**config.mk**
```make
export PLATFORM = asap7
export DESIGN_NAME = pipe_front_ctrl
export DESIGN_NICKNAME = d
export VERILOG_FILES = /design/src/rtl/rv_pipe_pkg.sv /design/src/rtl/pipe_reg.sv /design/src/rtl/pipe_front_ctrl.sv
export SDC_FILE = /design/constraint.sdc
export NUM_CORES = 1
export LEC_CHECK = 0
export BUFFER_PORTS_ARGS = -buffer_cell BUFx2_ASAP7_75t_R
export CAP_MARGIN = 0
export CORE_UTILIZATION = 45
export CORNER = WC
export DETAILED_ROUTE_END_ITERATION = 16
export PLACE_DENSITY = 0.69
export SLEW_MARGIN = 5
export SYNTH_ARGS = -nofsm -noshare
export SYNTH_HDL_FRONTEND = slang
export SYNTH_SLANG_ARGS = --single-unit
```
**constraint.sdc**
```tcl
# times in ps, capacitances in fF
create_clock -name clk_i -period 640 [get_ports clk_i]
set_input_delay 64 -clock clk_i [delete_from_list [all_inputs] [get_ports clk_i]]
set_output_delay 64 -clock clk_i [all_outputs]
set_load 1 [all_outputs]
```
**src/rtl/rv_pipe_pkg.sv**
```systemverilog
// Shared definitions for the RV32I front-end pipeline.
// Encodings, reset defaults and inter-stage bundles.
package rv_pipe_pkg;

    localparam logic [31:0] NOP_INSTR    = 32'h0000_0013;
    localparam logic [31:0] DEF_RESET_PC = 32'h0000_0000;

    localparam logic [1:0] PCSRC_PLUS4 = 2'd0;
    localparam logic [1:0] PCSRC_TGT   = 2'd1;
    localparam logic [1:0] PCSRC_JALR  = 2'd2;

    typedef struct packed {
        logic [31:0] instr;
        logic [31:0] pc;
        logic [31:0] pcplus4;
    } if_id_t;

    typedef struct packed {
        logic [31:0] rd1;
        logic [31:0] rd2;
        logic [31:0] immext;
        logic [31:0] pc;
        logic [31:0] pcplus4;
        logic [4:0]  rs1;
        logic [4:0]  rs2;
        logic [4:0]  rd;
    } id_ex_t;

    localparam if_id_t IF_ID_CLR = '{
        instr:   NOP_INSTR,
        pc:      32'd0,
        pcplus4: 32'd0
    };

endpackage

```
**src/rtl/pipe_reg.sv**
```systemverilog
// Generic pipeline register with enable and synchronous clear.
// Reset and clear load the same value; clear wins over enable.
module pipe_reg #(
    parameter int           W       = 32,
    parameter logic [W-1:0] CLR_VAL = '0
) (
    input  logic         clk_i,
    input  logic         rst_i,
    input  logic         en,
    input  logic         clr,
    input  logic [W-1:0] d,
    output logic [W-1:0] q
);

    always_ff @(posedge clk_i or negedge rst_i) begin
        if (!rst_i) begin
            q <= CLR_VAL;
        end else if (clr) begin
            q <= CLR_VAL;
        end else if (en) begin
            q <= d;
        end
    end

endmodule

```
**src/rtl/pipe_front_ctrl.sv**
```systemverilog
// Front-end sequencer: PC, IF/ID and ID/EX registers plus
// load-use stall / control-flush handling and event counters.
module pipe_front_ctrl
    import rv_pipe_pkg::*;
#(
    parameter logic [31:0] RESET_PC = DEF_RESET_PC,
    parameter int          CTRL_W   = 12,
    parameter int          CNT_W    = 16
) (
    input  logic              clk_i,
    input  logic              rst_i,
    input  logic              STALL_i,
    input  logic              FLUSH_i,
    input  logic [1:0]        PC_SRC_E_i,
    input  logic [31:0]       PC_TARGET_E_i,
    input  logic [31:0]       ALU_RSLT_E_i,
    input  logic [31:0]       INSTR_F_i,
    input  logic [CTRL_W-1:0] CTRL_D_i,
    input  logic [31:0]       RD1_D_i,
    input  logic [31:0]       RD2_D_i,
    input  logic [31:0]       IMMEXT_D_i,
    output logic [31:0]       PC_F_o,
    output logic [31:0]       INSTR_D_o,
    output logic [31:0]       PC_D_o,
    output logic [31:0]       PCPLUS4_D_o,
    output logic [4:0]        RS1_D_o,
    output logic [4:0]        RS2_D_o,
    output logic [CTRL_W-1:0] CTRL_E_o,
    output logic [31:0]       RD1_E_o,
    output logic [31:0]       RD2_E_o,
    output logic [31:0]       IMMEXT_E_o,
    output logic [31:0]       PC_E_o,
    output logic [31:0]       PCPLUS4_E_o,
    output logic [4:0]        RS1_E_o,
    output logic [4:0]        RS2_E_o,
    output logic [4:0]        RD_E_o,
    output logic [CNT_W-1:0]  STALL_CNT_o,
    output logic [CNT_W-1:0]  FLUSH_CNT_o
);

    logic [31:0] pc_f;
    logic [31:0] pc_plus4_f;
    logic [31:0] pc_tgt;
    logic [31:0] pc_next;
    if_id_t      if_id_d, if_id_q;
    id_ex_t      id_ex_d, id_ex_q;
    logic [CNT_W-1:0] stall_cnt, flush_cnt;

    assign pc_plus4_f = pc_f + 32'd4;

    // Selector value 11 falls back to sequential fetch
    always_comb begin
        pc_tgt = pc_plus4_f;
        case (PC_SRC_E_i)
            PCSRC_TGT:  pc_tgt = PC_TARGET_E_i;
            PCSRC_JALR: pc_tgt = {ALU_RSLT_E_i[31:1], 1'b0};
            default:    pc_tgt = pc_plus4_f;
        endcase
        pc_next = FLUSH_i ? pc_tgt : pc_plus4_f;
    end

    pipe_reg #(.W(32), .CLR_VAL(RESET_PC)) u_pc (
        .clk_i (clk_i),
        .rst_i (rst_i),
        .en    (FLUSH_i | ~STALL_i),
        .clr   (1'b0),
        .d     (pc_next),
        .q     (pc_f)
    );

    assign if_id_d = '{
        instr:   INSTR_F_i,
        pc:      pc_f,
        pcplus4: pc_plus4_f
    };

    pipe_reg #(.W($bits(if_id_t)), .CLR_VAL(IF_ID_CLR)) u_if_id (
        .clk_i (clk_i),
        .rst_i (rst_i),
        .en    (~STALL_i),
        .clr   (FLUSH_i),
        .d     (if_id_d),
        .q     (if_id_q)
    );

    assign id_ex_d = '{
        rd1:     RD1_D_i,
        rd2:     RD2_D_i,
        immext:  IMMEXT_D_i,
        pc:      if_id_q.pc,
        pcplus4: if_id_q.pcplus4,
        rs1:     if_id_q.instr[19:15],
        rs2:     if_id_q.instr[24:20],
        rd:      if_id_q.instr[11:7]
    };

    pipe_reg #(.W($bits(id_ex_t)), .CLR_VAL('0)) u_id_ex (
        .clk_i (clk_i),
        .rst_i (rst_i),
        .en    (1'b1),
        .clr   (FLUSH_i | STALL_i),
        .d     (id_ex_d),
        .q     (id_ex_q)
    );

    pipe_reg #(.W(CTRL_W), .CLR_VAL('0)) u_ctrl_ex (
        .clk_i (clk_i),
        .rst_i (rst_i),
        .en    (1'b1),
        .clr   (FLUSH_i | STALL_i),
        .d     (CTRL_D_i),
        .q     (CTRL_E_o)
    );

    always_ff @(posedge clk_i or negedge rst_i) begin
        if (!rst_i) begin
            stall_cnt <= '0;
            flush_cnt <= '0;
        end else begin
            if (STALL_i && !FLUSH_i && stall_cnt != '1) begin
                stall_cnt <= stall_cnt + CNT_W'(1);
            end
            if (FLUSH_i && flush_cnt != '1) begin
                flush_cnt <= flush_cnt + CNT_W'(1);
            end
        end
    end

    assign PC_F_o      = pc_f;
    assign INSTR_D_o   = if_id_q.instr;
    assign PC_D_o      = if_id_q.pc;
    assign PCPLUS4_D_o = if_id_q.pcplus4;
    assign RS1_D_o     = if_id_q.instr[19:15];
    assign RS2_D_o     = if_id_q.instr[24:20];
    assign RD1_E_o     = id_ex_q.rd1;
    assign RD2_E_o     = id_ex_q.rd2;
    assign IMMEXT_E_o  = id_ex_q.immext;
    assign PC_E_o      = id_ex_q.pc;
    assign PCPLUS4_E_o = id_ex_q.pcplus4;
    assign RS1_E_o     = id_ex_q.rs1;
    assign RS2_E_o     = id_ex_q.rs2;
    assign RD_E_o      = id_ex_q.rd;
    assign STALL_CNT_o = stall_cnt;
    assign FLUSH_CNT_o = flush_cnt;

endmodule
```
==> results of run 1 <==
[sequential cells by signal (all words and copies together) (netlist names)]
signal / flops
FLUSH_CNT_o: 16
STALL_CNT_o: 16
u_ctrl_ex.q: 12
u_pc.q: 32
u_id_ex.q: 173
u_if_id.q: 94
[per-layer routing]
| metal | up-vias | track usage (%) | share of wire [%] |
|---|---|---|---|
| M1 | 6351 | - | - |
| M2 | 9441 | 27.69 | 34 |
| M3 | 1489 | 25.05 | 47 |
| M4 | 354 | 4.654 | 14 |
| M5 | 8 | 3.398 | 5.1 |
| M6 | 2 | 0 | 0 |
| M7 | - | 0 | 0 |
[worst min-delay path, stage by stage]
cell and delay (ps):
BUFx2 24, AOI221x1 23, BUFx2 33, AOI22x1 13
[metrics by stage]
step | util [%] | area (µm²)
3_5_place_dp | 56.12 | 275.8
2_1_floorplan | - | 237.7
5_1_grt | 62.08 | 305.0
3_3_place_gp | 56.12 | 275.8
6_report | 62.08 | 305.0
4_1_cts | 62.01 | 304.7
[area by class of cell]
class / instances / area share (%)
repair buffers: 874 / 21.09
clock buffers: 28 / 2.438
clock inverters: 8 / 0.3872
inverters: 350 / 5.033
flip-flops and latches: 343 / 42.62
tie cells: 343 / 4.918
well taps: 164 / 1.568
multi-input cells: 663 / 21.94
[logic make-up (layout without fill, tap and decap cells)]
group / after synthesis / in the layout / share of synthesized area, %
flops: 343 / 343 / 58.38
xor+xnor: 28 / 28 / 2.023
simple gates: 432 / 432 / 17.36
compound gates: 203 / 203 / 10.66
buf+inv: 490 / 1260 / 11.56
other cells: 1 / 343 / 0.01964
[power groups by stage]
stage               Clock [W]  Sequential (W)  Combinational [W]
floorplan                   0        0.000447           0.000183
global placement            0        0.000454           0.000276
global route         0.000390        0.000451           0.000320
detailed placement          0        0.000455           0.000279
finish               0.000373        0.000449           0.000304
CTS                  0.000375        0.000448           0.000303
[worst paths after layout]
check | from | to | slack, ps | depth (start not counted)
hold / removal | PC_TARGET_E_i[20] | u_pc.q[20] | 0.6 | 4
setup / recovery | u_pc.q[3] | u_pc.q[30] | 134 | 6
hold reg to reg | FLUSH_CNT_o[15] | FLUSH_CNT_o[15] | 87 | 1
min in group asynchronous | rst_i | u_if_id.q[68] | 45 | 5
max in group asynchronous | rst_i | u_id_ex.q[71] | 471 | 5
setup reg to reg | u_pc.q[3] | u_pc.q[30] | 134 | 6
[layout by cell type (no fill, tap or decap), types with 5 or more instances in the layout]
cell type / n
AND3x1: 12
DFFASRHQNx1: 343
OR5x1: 8
OAI21x1: 10
AO222x2: 5
BUFx2: 861
AOI221x1: 7
BUFx5: 6
AND2x2: 265
BUFx8: 6
BUFx16f: 18
OR2x2: 20
OR4x1: 22
XNOR2x2: 25
AOI21x1: 12
AO21x1: 58
BUFx3: 6
OR3x1: 33
OA21x2: 14
NAND2x1: 54
INVx1: 348
AO221x1: 18
NOR2x1: 13
OA211x2: 35
AO22x1: 13
TIEHIx1: 343
AOI22x1: 5
AO32x1: 21
==> results.yml, run 1 <==
yosys:
  synth_area_leader_cell: "DFFASRHQNx1"
  synth-seq-area-share_pct: 58.38
  netlist_area_um2: 222.7
  ys_async_sr_fraction_pct: 100.0
  yosys_register_bits: 343
  netlist.area_leader.share_pct: 58.38
  ys.flop_type: "DFFASRHQNx1"
  synth_cell_type_count: 35
  avgSynthCellArea_um2: 0.1488
  synth_cells: 1497
  yosys_warnings: 1
  synth_most_common_cell: "INVx1"
  netlist_top_cells_area: "DFFASRHQNx1, AND2x2, INVx1"
  yosys-top-cells-count: "INVx1, DFFASRHQNx1, AND2x2"
sta:
  finClkSkew_ps: 13.03
  setup_violations: 0
  slew_headroom_pct: 7.363
  rsz0062_at_grt: "no"
  finalSetupTns_ps: 0
  hold_violations: 0
  hold_ws_ps: 0.6356
  max_freq_ghz: 1.975
  finalCritPeriodShare_pct: 79.10
  worst_slack_ps: 133.8
  tightest_slew_ps: 296.4
  drv_slew: 0
  period_needed_ps: 506.2
global_routing:
  grt_util_all_layers_pct: 12.33
  grt_pass1_vias: 16454
  grt_pass1_wl_um: 9192
  grt-ovfl-total: 0
  grt_max_degree: 97
pwr:
  pwr-share-seq_pct: 39.9
  p_sw_share_pct: 32.42
  ir_drop_mv: 2.020
  p_leak_nw: 3126
  pwr-share-comb_pct: 27.0
  switching_power_w: 0.0003649
  finalPower_w: 0.001125
  pwr-share-clk_pct: 33.1
  power.internal_w: 0.0007574
  p_per_area_mw_per_mm2: 3689
cells_and_area:
  n_antenna_cell: 0
  register_area_um2: 130.0
  multi_input_area_um2: 66.92
  final_cell_count_no_fill: 2773
  drive_gt1_share_pct: 49.14
  area_growth_pct: 36.95
  final_nets: 2805
  fill_cells: 2353
detailed_routing:
  antenna_left: 0
  dr_total_vias: 17645
  vias_per_cell: 6.363
  wl_m4_um: 856
  wirelength_um: 6190
  first_pass_iters: 4
  wl_per_cell_um: 2.232
  drt_iter0_markers: 473
  m2_length_um: 2077
  drc: 0
  dr_wl_m3_um: 2936
clocking:
  numCtsBuffers: 20
  cts_num_sinks: 343
  clk_pin_slew_ps: 27
  cts.path.max_buffers: 3
  root_buffer: "BUFx8"
  cts_setup_buffers: 0
  htreeDepth: 1
  hold_buffers: 277
  cts_tree: "done"
  insertion_delay_ps: 130
floorplan:
  initial_core_util_pct: 45.33
  dieArea_um2: 588.0
  core_area_um2: 491.4
  ioPinCount: 567
  rows: 82
  die_x_um: 24.25
  fp.dieH_um: 24.25
critical_path:
  critPathLaunchType: "flip-flop"
  worst-setup-path-type: "flip-flop to flip-flop"
  crit_path_cell_trace: "OR5x1 -> BUFx2 -> OR4x1 -> OR4x1 -> AOI21x1 -> OA211x2"
  crit_buf_inv: 1
  crit_path_frequent_cell: "OR4x1"
  cp-end-kind: "flip-flop"
  slowest_stage: "DFFASRHQNx1"
  crit_fanout: 6
  arrival_ps: 601
  max_stage_delay_ps: 122
  worstPathRequired_ps: 735
  cp_top_family: "simple AND/OR/NAND/NOR gates"
placed_design:
  placedCellCount: 2455
  gp_congestion: 0.5965
  port_buffers: 565
  detailed_place_hpwl_um: 4426
  pre_cts_slack_ps: 139.4
worst_hold_path:
  hp-class: "primary input to flip-flop"
flow_run:
  cap_violations: 0
outcome:
  status: "finished, final reports clean"
Power figures use the tool's default switching activity.
==> inputs of run 2 (changes only) <==
--- a/config.mk
+++ b/config.mk
@@ -5,12 +5,13 @@
 export SDC_FILE = /design/constraint.sdc
 export NUM_CORES = 1
 export LEC_CHECK = 0
+export ABC_AREA = 1
 export BUFFER_PORTS_ARGS = -buffer_cell BUFx2_ASAP7_75t_R
 export CAP_MARGIN = 0
 export CORE_UTILIZATION = 45
 export CORNER = WC
 export DETAILED_ROUTE_END_ITERATION = 16
-export PLACE_DENSITY = 0.69
+export PLACE_DENSITY = 0.71
 export SLEW_MARGIN = 5
 export SYNTH_ARGS = -nofsm -noshare
 export SYNTH_HDL_FRONTEND = slang
==> constraint.sdc (replaced) <==
# times in ps, capacitances in fF
create_clock -name clk_i -period 463 [get_ports clk_i]
set_input_delay 46.3 -clock clk_i [delete_from_list [all_inputs] [get_ports clk_i]]
set_output_delay 46.3 -clock clk_i [all_outputs]
set_load 1 [all_outputs]
==> run 2 against run 1 <==
  * Clock skew down 0.39 ps
  * Core utilization up 5.4 points
  * Maximum frequency up 13%
  * Worst setup slack worse by 120 ps
  * Sequential cell count unchanged
  * Hold slack better by 3.9 ps
  * Power up 46%
  * Via count up 9.2%
  * Cell area up 9.5%
  * First-iteration DRC count down 29%
==> results.yml, run 2 <==
sta:
  setup_violations: 0
  finalCritPeriodShare_pct: 97.18
  drv_slew: 0
  hold_violations: 0
  period_needed_ps: 449.9
  finClkSkew_ps: 12.64
  rsz0062_at_grt: "yes"
  tightest_slew_ps: 222.2
  finalSetupTns_ps: 0
  slew_headroom_pct: 30.55
  max_freq_ghz: 2.223
detailed_routing:
  wl_m4_um: 956
  wirelength_um: 6803
  drt_iter0_markers: 336
  wl_per_cell_um: 2.204
  vias_per_cell: 6.243
  dr_total_vias: 19266
  m2_length_um: 2095
  first_pass_iters: 4
  dr_wl_m3_um: 3377
  drc: 0
  antenna_left: 0
critical_path:
  crit_fanout: 5
  r2r-start: "u_pc.q[14]"
  arrival_ps: 542
  crit_path_start: "u_pc.q[14]"
  worstPathRequired_ps: 555
  cp-end-kind: "flip-flop"
  rrSetupSlack_ps: 13
  critPathLaunchType: "flip-flop"
  worst-setup-path-type: "flip-flop to flip-flop"
pwr:
  p_leak_nw: 3525
  ir_drop_mv: 3.075
  pwr-share-comb_pct: 31.0
  pwr-share-clk_pct: 32.0
  p_sw_share_pct: 34.26
  power.internal_w: 0.001073
  pwr-share-seq_pct: 37.0
  switching_power_w: 0.0005611
  p_per_area_mw_per_mm2: 4902
yosys:
  netlist_top_cells_area: "DFFASRHQNx1, AND2x2, INVx1"
  yosys_warnings: 1
  synth_area_leader_cell: "DFFASRHQNx1"
  synth_comb_area_leader: "simple AND/OR/NAND/NOR gates"
  yosys_register_bits: 343
  synth-simple-area-share_pct: 18.72
  synth_compound_area_share_pct: 11.46
  ys.flop_type: "DFFASRHQNx1"
  synth-seq-area-share_pct: 57.62
  netlist.area_leader.share_pct: 57.62
  avgSynthCellArea_um2: 0.1549
  ys_async_sr_fraction_pct: 100.0
  netlist_area_um2: 225.7
  synth_cell_type_count: 38
  yosys-top-cells-count: "INVx1, DFFASRHQNx1, AND2x2"
  synth-xor-area-share_pct: 2.636
  synth_most_common_cell: "INVx1"
  synth_fa_ha_area_share_pct: 0
  synth_cells: 1457
clocking:
  cts.path.max_buffers: 3
  root_buffer: "BUFx8"
  insertion_delay_ps: 130
  clk_pin_slew_ps: 24
  htreeDepth: 1
  numCtsBuffers: 21
  cts_num_sinks: 343
  cts_tree: "done"
cells_and_area:
  final_cell_mix: "BUFx2, INVx1, DFFASRHQNx1, TIEHIx1, AND2x2"
  area_growth_pct: 48.09
  final_util_pct: 67.52
  largest_register_ffs: 173
  final_nets: 3118
  n_antenna_cell: 0
  top_regs: "u_id_ex.q: 173 flops, u_if_id.q: 94 flops, u_pc.q: 32 flops"
  regMostFlops: "u_id_ex.q"
  drive_gt1_share_pct: 50.10
  final_common_cell: "BUFx2"
outcome:
  status: "finished, final reports clean"
flow_run:
  cap_violations: 0
worst_hold_path:
  hp-start: "PC_TARGET_E_i[28]"
  hp-class: "primary input to flip-flop"
floorplan:
  ioPinCount: 567
  rows: 82
  core_area_um2: 495.0
  fp.dieH_um: 24.39
  dieArea_um2: 595.0
  initial_core_util_pct: 45.59
  die_x_um: 24.39
placed_design:
  gp_congestion: 0.5894
  detailed_place_hpwl_um: 4466
  port_buffers: 565
global_routing:
  grt_util_all_layers_pct: 13.38
  grt_max_degree: 73
  grt_pass1_wl_um: 10030
  grt-ovfl-total: 0
  grt_pass1_vias: 18307
[run 2: cell count changes after synthesis, sizes merged, moves of 51 or more]
cell,delta
BUF,-66
AND2,-74
AO22,+64
NOR2,+82
AO21,-51
NAND2,+58
[run 2: logic make-up (layout without fill, tap and decap cells)]
logic type	count (synthesis)	in the layout
other	1	343
and+or+nand+nor	451	451
buffers and inverters	437	1560
xor gates and xnor gates	37	37
AOI/OAI and AO/OA	188	188
DFF	343	343
[run 2: area by class of cell]
| class | instances | area, µm² |
|---|---|---|
| Tie cell | 343 | 15.00 |
| Fill cell | 2195 | 160.8 |
| Multi-Input combinational cell | 676 | 74.12 |
| Sequential cell | 343 | 130.0 |
| Tap cell | 164 | 4.782 |
| Timing Repair Buffer | 1160 | 85.63 |
| Inverter | 363 | 16.05 |
| Clock buffer | 27 | 7.305 |
| Clock inverter | 10 | 1.254 |
[run 2: per-stage QoR]
stage	power (W)	worst slack, ps	hold slack, ps	std cells	instance area [µm²]
final	0.001638	13.07	4.486	3086	334.2
after global routing	0.001691	-6.284	-0.07751	3086	334.2
after CTS	0.001622	7.872	-33.46	3046	331.2
after detailed placement	0.001039	30.98	80.49	2498	285.3
after global placement	0.001036	38.05	80.78	2498	285.3
after floorplan	0.0008758	45.09	3.458	1799	240.6
[run 2: worst max-delay path, cell delays in order, from the launching register on]
cell and delay, ps:
DFFASRHQNx1 123, NOR2x1 51, NAND2x1 31, NOR2x1 28, NAND2x2 40, NOR2x1 34, NAND2x1 33, NAND3x1 22
AOI21x1 19, BUFx2 30
[run 2: final timing paths]
path                                    to  cells after the start
min in group asynchronous    u_if_id.q[65]                      5
hold reg to reg            STALL_CNT_o[15]                      1
max in group asynchronous    u_if_id.q[64]                      5
hold / removal                  u_pc.q[28]                      5
setup reg to reg                u_pc.q[31]                      9
setup / recovery                u_pc.q[31]                      9
[run 2: timing repair]
item                                    in CTS  in global routing
setup buffers                                0                  8
endpoints found under the hold margin      243                 18
endpoints found under the setup margin       0                  3
hold buffers                               511                 32
[run 2: power by group through the flow]
stage	sequential, W	clock [W]	combinational (W)
2_1_floorplan	0.000613	0	0.000263
3_3_place_gp	0.000616	0	0.000420
3_5_place_dp	0.000617	0	0.000423
4_1_cts	0.000607	0.000526	0.000489
5_1_grt	0.000609	0.000549	0.000533
6_report	0.000606	0.000525	0.000508
[run 2: layer usage]
| metal | vias to the layer above | GRT usage, % | part of all wire (%) |
|---|---|---|---|
| M7 | - | 0 | 0 |
| M4 | 347 | 5.430 | 14 |
| M6 | 0 | 0 | 0 |
| M1 | 6910 | - | - |
| M2 | 10347 | 27.65 | 31 |
| M5 | 6 | 3.941 | 5.5 |
| M3 | 1656 | 28.60 | 50 |
==> inputs of run 3 (changes only) <==
--- a/config.mk
+++ b/config.mk
@@ -5,7 +5,6 @@
 export SDC_FILE = /design/constraint.sdc
 export NUM_CORES = 1
 export LEC_CHECK = 0
-export ABC_AREA = 1
 export BUFFER_PORTS_ARGS = -buffer_cell BUFx2_ASAP7_75t_R
 export CAP_MARGIN = 0
 export CORE_UTILIZATION = 45
==> run 3 against run 2 <==
  * Maximum frequency down 0.80%
  * Via count is 0.56% lower
  * Hold slack better by 3.0 ps
  * Combinational power is 5.3% lower
  * First-iteration DRC count rose by 62%
  * Largest power group unchanged
==> results.yml, run 3 (synthesis results as in run 1) <==
outcome:
  status: "finished, final reports clean"
detailed_routing:
  antenna_left: 0
  wirelength_um: 6733
  wl_per_cell_um: 2.254
  dr_total_vias: 19158
  drc: 0
  vias_per_cell: 6.414
  first_pass_iters: 4
  drt_iter0_markers: 543
placed_design:
  gp_congestion: 0.5978
  detailed_place_hpwl_um: 4557
  placedCellCount: 2503
  port_buffers: 565
  pre_cts_slack_ps: 12.01
critical_path:
  r2r_cells: 5
  worst-setup-path-type: "flip-flop to flip-flop"
  critPathLaunchType: "flip-flop"
  cp-end-kind: "flip-flop"
  rrSetupSlack_ps: 9
  worstPathRequired_ps: 554
  arrival_ps: 544
  crit_fanout: 4
sta:
  hold_ws_ps: 7.482
  period_needed_ps: 453.5
  slew_headroom_pct: 24.71
  worst_slack_ps: 9.451
  hold_violations: 0
  finalSetupTns_ps: 0
  tightest_slew_ps: 240.9
  finClkSkew_ps: 13.02
  finalCritPeriodShare_pct: 97.96
  setup_violations: 0
  drv_slew: 0
  max_freq_ghz: 2.205
global_routing:
  grt_pass1_vias: 17397
  grt_util_all_layers_pct: 13.32
  grt_pass1_wl_um: 9863
  grt-ovfl-total: 0
  grt_max_degree: 77
clocking:
  cts_tree: "done"
  root_buffer: "BUFx8"
  cts.path.max_buffers: 3
  clk_pin_slew_ps: 24
  cts_num_sinks: 343
  numCtsBuffers: 20
  htreeDepth: 1
  insertion_delay_ps: 131
cells_and_area:
  area_growth_pct: 44.07
  largest_register_ffs: 173
  regMostFlops: "u_id_ex.q"
  top_regs: "u_id_ex.q: 173 flops, u_if_id.q: 94 flops, u_pc.q: 32 flops"
  final_cell_mix: "BUFx2, INVx1, DFFASRHQNx1, TIEHIx1, AND2x2"
  final_common_cell: "BUFx2"
  n_antenna_cell: 0
  fill_cells: 2254
  final_nets: 3021
  drive_gt1_share_pct: 53.03
  final_cell_count_no_fill: 2987
worst_hold_path:
  min_path_cells: 4
  hp-class: "primary input to flip-flop"
flow_run:
  cap_violations: 0
floorplan:
  die_x_um: 24.25
  fp.dieH_um: 24.25
  core_area_um2: 491.4
  dieArea_um2: 588.0
  rows: 82
  ioPinCount: 567
  initial_core_util_pct: 45.33
pwr:
  p_leak_nw: 3433
  ir_drop_mv: 3.103
  finalPower_w: 0.001579
  p_per_area_mw_per_mm2: 4922
-- run 3: cell types whose count changed in the layout (fill, tap and decap cells not counted), moves of 15 or more --
cell / before / now
OA211x2: 0 / 35
AO22x1: 76 / 13
NAND2x1: 105 / 54
OR4x1: 3 / 22
AO32x1: 3 / 21
AO21x1: 7 / 58
XOR2x2: 36 / 2
AOI221x1: 22 / 7
NOR2x1: 91 / 13
AND2x2: 191 / 265
NAND3x1: 19 / 0
XNOR2x2: 0 / 25
BUFx2: 1138 / 1065
OR3x1: 3 / 33
-- run 3: worst max-delay path, stage by stage, from the launching register on --
cell	delay, ps
DFFASRHQNx1	100
OR4x1	69
OR4x1	76
OR4x1	73
OR3x1	50
XNOR2x2	44
-- run 3: per-layer routing --
| layer | vias to the layer above | wire (µm) | global-route usage, % | part of all wire (%) |
|---|---|---|---|---|
| M7 | - | 0 | 0 | 0 |
| M6 | 0 | 0 | 0 | 0 |
| M5 | 2 | 346 | 3.743 | 5.1 |
| M4 | 342 | 1053 | 5.176 | 16 |
| M3 | 1895 | 3174 | 26.81 | 47 |
| M2 | 10137 | 2159 | 30.04 | 32 |
| M1 | 6782 | - | - | - |
-- run 3: area by class of cell --
| type | count | area (µm²) | share of cell area [%] |
|---|---|---|---|
| clock buffers | 27 | 7.042 | 2.195 |
| repair buffers | 1090 | 80.69 | 25.14 |
| inverters | 350 | 15.35 | 4.784 |
| tie cells | 343 | 15.00 | 4.675 |
| flip-flops and latches | 343 | 130.0 | 40.52 |
| multi-input cells | 663 | 66.94 | 20.86 |
| well taps | 164 | 4.782 | 1.490 |
| clock inverters | 7 | 1.064 | 0.3317 |
-- run 3: repair_timing --
item	in CTS	in global routing
hold buffers	444	4
pin swaps	1	4
endpoints found under the setup margin	1	8
hold endpoints to repair	231	4
setup buffers	0	2
-- run 3: final timing paths --
check                                 startpoint               to
worst max-delay path              STALL_CNT_o[2]  STALL_CNT_o[12]
worst min register to register   STALL_CNT_o[15]  STALL_CNT_o[15]
worst max register to register    STALL_CNT_o[2]  STALL_CNT_o[12]
max in group asynchronous                  rst_i    u_if_id.q[74]
worst min-delay path            ALU_RSLT_E_i[22]       u_pc.q[22]
min in group asynchronous                  rst_i    u_id_ex.q[14]
-- run 3: power by group --
part	leakage [nW]	total, W	internal [W]	switching (W)
logic	2560	0.000481	0.000242	0.000236
registers	716	0.000602	0.000563	0.0000385
clock network	160	0.000497	0.000254	0.000242
-- run 3: metrics by stage --
stage / util, % / area (µm²)
2_1_floorplan: - / 237.8
3_3_place_gp: 56.95 / 279.8
3_5_place_dp: 56.95 / 279.8
4_1_cts: 65.20 / 320.4
5_1_grt: 65.30 / 320.9
6_report: 65.30 / 320.9
